`config.mk`:
```
export PLATFORM = asap7
export DESIGN_NAME = breath_ramp
export DESIGN_NICKNAME = d
export VERILOG_FILES = /design/src/rtl/breath_ramp.sv
export SDC_FILE = /design/constraint.sdc
export NUM_CORES = 1
export LEC_CHECK = 0
export BUFFER_PORTS_ARGS = -buffer_cell BUFx2_ASAP7_75t_R
export CORE_MARGIN = 1
export CORE_UTILIZATION = 30
export CORNER = WC
export CTS_CLUSTER_SIZE = 30
export DETAILED_ROUTE_END_ITERATION = 7
export PLACE_DENSITY = 0.6
export SLEW_MARGIN = 15
export SYNTH_ARGS = -nofsm -noshare
export SYNTH_HDL_FRONTEND = slang
export SYNTH_SLANG_ARGS = --single-unit
```
`constraint.sdc`:
```
# times in ps, capacitances in fF
create_clock -name clk -period 630 [get_ports clk]
set_clock_uncertainty 20 [all_clocks]
set_input_delay 63 -clock clk [delete_from_list [all_inputs] [get_ports clk]]
set_output_delay 63 -clock clk [all_outputs]
set_load 1 [all_outputs]
```
`src/rtl/breath_ramp.sv`:
```
// breath_ramp: triangle breathing duty envelope for a PWM stage; define BREATH_GAMMA_EN for squared-law duty mapping
module breath_ramp #(
  parameter int DUTY_W = 4,
  parameter int HOLD_STEPS = 2
) (
  input  logic              clk,
  input  logic              rst,
  input  logic              en,
  input  logic [7:0]        step_div,
  output logic [DUTY_W-1:0] duty,
  output logic              duty_upd,
  output logic              peak,
  output logic [1:0]        state
);
  localparam logic [DUTY_W-1:0] MAX = '1;
  localparam logic [7:0] HLAST = 8'(HOLD_STEPS - 1);
  typedef enum logic [1:0] {LO_HOLD, RISE, HI_HOLD, FALL} st_t;
  st_t st, st_n;
  logic [DUTY_W-1:0] pcnt, lvl, lvl_n, map;
  logic [7:0] scnt, scnt_n, hcnt, hcnt_n;
  logic tick, step, chg, pk;
  assign tick = en & (pcnt == MAX);
  assign step = tick & (scnt >= step_div);
  assign state = st;
`ifdef BREATH_GAMMA_EN
  logic [2*DUTY_W-1:0] sq;
  assign sq = {{DUTY_W{1'b0}}, lvl} * {{DUTY_W{1'b0}}, lvl} + {{DUTY_W{1'b0}}, MAX};
  assign map = DUTY_W'(sq >> DUTY_W);
`else
  assign map = lvl;
`endif
  always_comb begin
    scnt_n = tick ? (step ? '0 : scnt + 8'd1) : scnt;
    lvl_n = lvl;
    st_n = st;
    hcnt_n = hcnt;
    if (step)
      case (st)
        LO_HOLD, HI_HOLD: begin
          hcnt_n = (hcnt == HLAST) ? '0 : hcnt + 8'd1;
          st_n = (hcnt != HLAST) ? st : (st == LO_HOLD) ? RISE : FALL;
        end
        RISE: begin
          lvl_n = (lvl == MAX) ? lvl : lvl + 1'b1;
          st_n = (lvl_n == MAX) ? HI_HOLD : RISE;
        end
        FALL: begin
          lvl_n = (lvl == '0) ? lvl : lvl - 1'b1;
          st_n = (lvl_n == '0) ? LO_HOLD : FALL;
        end
      endcase
  end
  always_ff @(posedge clk) begin
    if (rst) begin
      st <= LO_HOLD;
      pcnt <= '0;
      scnt <= '0;
      hcnt <= '0;
      lvl <= '0;
      chg <= 1'b0;
      pk <= 1'b0;
      duty <= '0;
      duty_upd <= 1'b0;
      peak <= 1'b0;
    end else begin
      duty_upd <= en & chg;
      peak <= en & pk;
      if (en) begin
        pcnt <= pcnt + 1'b1;
        scnt <= scnt_n;
        hcnt <= hcnt_n;
        lvl <= lvl_n;
        st <= st_n;
        chg <= lvl_n != lvl;
        pk <= (lvl_n == MAX) && (lvl != MAX);
        duty <= map;
      end
    end
  end
endmodule

```
* Word-level counts from Yosys, hierarchy flattened *
Cells that the tools add are included.

word-level totals
  bits in registers = 34
  input bits = 11
  output and inout bits = 8
  logic and storage cells = 51

operators by class
  add/sub/neg operators = 5
  $lt $le $gt $ge = 1
  equal/unequal tests = 12
  multiplexer cells = 11
  bitwise logic cells = 4
  reductions and logical operators = 8

operators by type and width
  operator                                               count
  adder 8 x 1 -> 8 bit, second input constant            2
  equality test 4 bit, second input constant             4
  two-way mux 8 bit                                      2
  two-way mux 4 bit                                      3
  adder 4 x 1 -> 4 bit, second input constant            2
  equality test 8 x 1 -> 1 bit, second input constant    1
  >= comparator 8 bit                                    1
  logical NOT 4 bit                                      2
  two-way mux 2 bit                                      4
  inequality test 8 x 1 -> 1 bit, second input constant  1
  case mux 4 bit (2 select lines)                        1
  case mux 2 bit (3 select lines)                        1
  AND reduction 3 bit                                    2
  AND 1 bit                                              4
  equality test 2 bit, second input constant             2
  inequality test 4 bit                                  1
  inequality test 4 bit, second input constant           1
  subtractor 4 x 1 -> 4 bit, second input constant       1
  equality test 2 x 1 -> 1 bit, second input constant    1
  logical NOT 2 bit                                      1
  inequality test 2 bit, second input constant           1
  AND reduction 2 bit                                    1
  OR reduction 2 bit                                     1
  logical AND 1 bit                                      1

* Depth between registers and ports, before layout *
  word-level depth = 6
  depth in mapped cells = 8
  mapped depth without buffers = 7

* Worst setup path after synthesis *
No wires, ideal clock.

  path type = register -> register
  from = register pcnt[2]
  to = register scnt[6]
  library setup time = 27.9 ps
  arrival = 490.2 ps
  required time = 582.1 ps
  setup slack = 91.9 ps
  cell stages (with the launch flop) = 8
  path buffers = 0
  clock period less this slack = 538.1 ps
  path through = DFFHQNx1 OR2x2 OR4x1 OR3x1 OR3x1 OR3x1 XOR2x2 AND2x4

between the ends
  word-level cells in the longest chain between the ends = 4
  elaborated cells between the ends (all ways) = 5
  those cells by class = eq/ne: 1; mux: 1; bitwise: 2; reduce/logical: 1

RTL lines
  item                    line  text
  from (decl)             19    logic [DUTY_W-1:0] pcnt, lvl, lvl_n, map;
  from (signal assigned)  69    pcnt <= pcnt + 1'b1;
  equality test 4 bit *   22    assign tick = en & (pcnt == MAX);
  AND 1 bit *             22
  AND 1 bit               23    assign step = tick & (scnt >= step_div);
  two-way mux 8 bit       33    scnt_n = tick ? (step ? '0 : scnt + 8'd1) : scnt;
  to (signal assigned)    70    scnt <= scnt_n;
  to (decl)               20    logic [7:0] scnt, scnt_n, hcnt, hcnt_n;

Every way passes the cells marked *; elsewhere a longest branch is shown, timed or not.
A chain may end at the register's enable or synchronous reset.

* Worst setup path in the final report *
  from = register scnt[6]
  to = register hcnt[7]

between the ends
  word-level cells in the longest chain between the ends = 3

RTL lines
  item                           line  text
  >= comparator 8 bit            23
  AND 1 bit                      23
  AND reduction 3 bit (no line)  n/a
  to (signal assigned)           71    hcnt <= hcnt_n;
  to (decl)                      20

No other way between the ends.

==> flow_metrics.tcl <==
set metrics [dict create \
    hp-class "in -> reg" \
    pwr_density_cell_nw_per_um2 2910 \
    synthCells 215 \
    die_w_um 11.5 \
    postSynthRegisterBits 34 \
    post_route_cells_drive_above_1_share_pct 33.5 \
    fin_ws_ps 70.6 \
    drtPass1Iterations 3 \
    synthTopCellsByCount "DFFHQNx1, INVx1, AND3x1, NAND2x1" \
    ctsLongestPathBuffers 2 \
    syn2layout_area_growth_pct 12.1 \
    slew_headroom_pct 52.0 \
    yosysMostFrequentCell "DFFHQNx1" \
    multi_input_area_um2 15.3 \
    max_freq_ghz 1.79 \
    synthFlopType "DFFHQNx1" \
    critical_path.max_fanout 6 \
    track_usage_pct 4.20 \
    syn_nets 226 \
    post-route-period-util_pct 88.8 \
    clock-root-buffer "BUFx2" \
    power_uw 88.8 \
    drt-wirelength-per-cell_um 1.47 \
    final_nets 240 \
    wl_m4_um 29 \
    worst_pin_slew_ps 154 \
    wl_m3_um 200 \
    end_kind "register" \
    htree_levels 2 \
    core_area_um2 89.8 \
    tns_ps 0 \
    antennaDiodeCount 0 \
    drt_iter0_drc 23 \
    yosys.cell_types.count 30 \
    grt_pass1_wl_um 744 \
    hold_viol 0 \
    holdWs_ps 8.97 \
    async_reset_ff_share_pct 0 \
    critical_path_class "reg -> reg" \
    synth.area.top_cells "DFFHQNx1, AND3x1, NAND2x1" \
    routabilityCongestion 0.532 \
    ios 19 \
    dp_slack_ps 75.2 \
    slew_violations 0 \
    cp_data_required_time_ps 666 \
    status "finished, final reports clean" \
    startpoint_type "register" \
    wirelength_m2_um 202 \
    yosys.area.top_type "DFFHQNx1" \
    rsz0062_at_grt "no" \
    antenna_left 0 \
    routed_wl_um 441 \
    ys_seq_area_share_pct 36.4 \
    arrival_ps 596 \
    port_buffers 18 \
    cts_setup_buffers 0 \
    cts_tree "built" \
    postSynthAreaPerCell_um2 0.127 \
    regArea_um2 9.91 \
    dieArea_um2 133 \
    post-dp-hpwl_um 330 \
    num_vias 1821 \
    cts.sinks 34 \
    grt_max_degree 14 \
    yosysWarnings 1 \
    die_h_um 11.5 \
    initial_core_util_pct 30.4 \
    row_count 35 \
    num-fill-cells 426 \
    power.leakage_uw 0.387 \
    first_global_vias 1694 \
    fin_crit_ps 559 \
    netlist.area_leader.share_pct 36.4 \
    clkLatencyLatePin_ps 76 \
    netlist_area_um2 27.3 \
    setup_viol 0 \
    path_clk_slew_ps 51 \
    post_drt_via_cell_ratio 6.07 \
    maxCapViolCount 0 \
    route.detailed.drc 0 \
    grt_overflow_total 0 \
    cts_buffers 5 \
    peakVddDrop_mv 0.787 \
]
## layout make-up
| cell class | instances | area share [%] |
|---|---|---|
| sequential | 34 | 32.4 |
| clock buffer | 8 | 2.48 |
| inverter | 23 | 3.29 |
| multi-input combinational | 144 | 50.1 |
| tap | 70 | 6.68 |
| timing repair buffer | 21 | 5.01 |
## critical path, stage by stage, from the launching register on
cell,delay (ps)
DFFHQNx1,117
XNOR2x1,48
OR5x1,84
AO211x2,50
AO21x2,54
OR5x1,83
XOR2x2,54
AND2x2,28
## state kept, by name, summed over array words and instances, names as in the netlist
signal,cells
duty_upd,1
pcnt,4
chg,1
scnt,8
state,2
peak,1
lvl,4
duty,4
pk,1
hcnt,8
## what timing repair did
| action | in CTS | in global routing |
|---|---|---|
| hold buffers | 1 | 0 |
| hold endpoints to repair | 3 | 0 |
| gates resized for setup | 0 | 0 |
## placed cells by master, fill, tap and decap left out, types with 4 or more instances in the layout
master and instances:
AND3x1 16, OA21x2 5, AO22x1 4, NAND2x1 16
INVx1 23, XOR2x2 5, OR4x1 6, OR3x1 11
AND4x1 6, OAI21x1 5, DFFHQNx1 34, OR2x2 6
AND2x2 12, BUFx2 27, AO21x1 14, NOR2x1 4
OA211x2 8
## kinds of logic after synthesis
| logic type | count (synthesis) | synth area share (%) |
|---|---|---|
| simple gates | 85 | 29.1 |
| compound gates | 46 | 19.5 |
| buf+inv | 37 | 7.43 |
| flops | 34 | 36.4 |
| xor+xnor | 11 | 6.63 |
| fa+ha+maj | 2 | 0.963 |
## power breakdown
group / switching (uW) / leakage (uW) / internal [uW]
logic: 3.17 / 0.289 / 2.74
clock network: 16.4 / 0.0118 / 15.0
registers: 0.461 / 0.0867 / 50.7
total: 20.1 / 0.387 / 68.4
## worst paths after layout
| kind | startpoint | to | slack (ps) | cells past startpoint |
|---|---|---|---|---|
| max reg2reg | scnt[6] | hcnt[7] | 71 | 7 |
| max | scnt[6] | hcnt[7] | 71 | 7 |
| min reg2reg | pk | peak | 54 | 1 |
| min | rst | hcnt[1] | 9 | 3 |
## per-layer routing
layer | share of wire, % | track usage [%]
M3 | 45 | 7.48
M5 | 2.0 | 1.27
M7 | 0 | 0
M6 | 0 | 0
M2 | 46 | 10.1
M4 | 6.6 | 1.82
## stage by stage
step           cells  utilization [%]  instance area, um^2
4_1_cts          300             34.0                 30.6
6_report         300             34.0                 30.6
5_1_grt          300             34.0                 30.6
3_5_place_dp     291             33.1                 29.7
3_3_place_gp     291             33.1                 29.7
2_1_floorplan    215                -                 27.3
(Power assumes the default switching activity.)
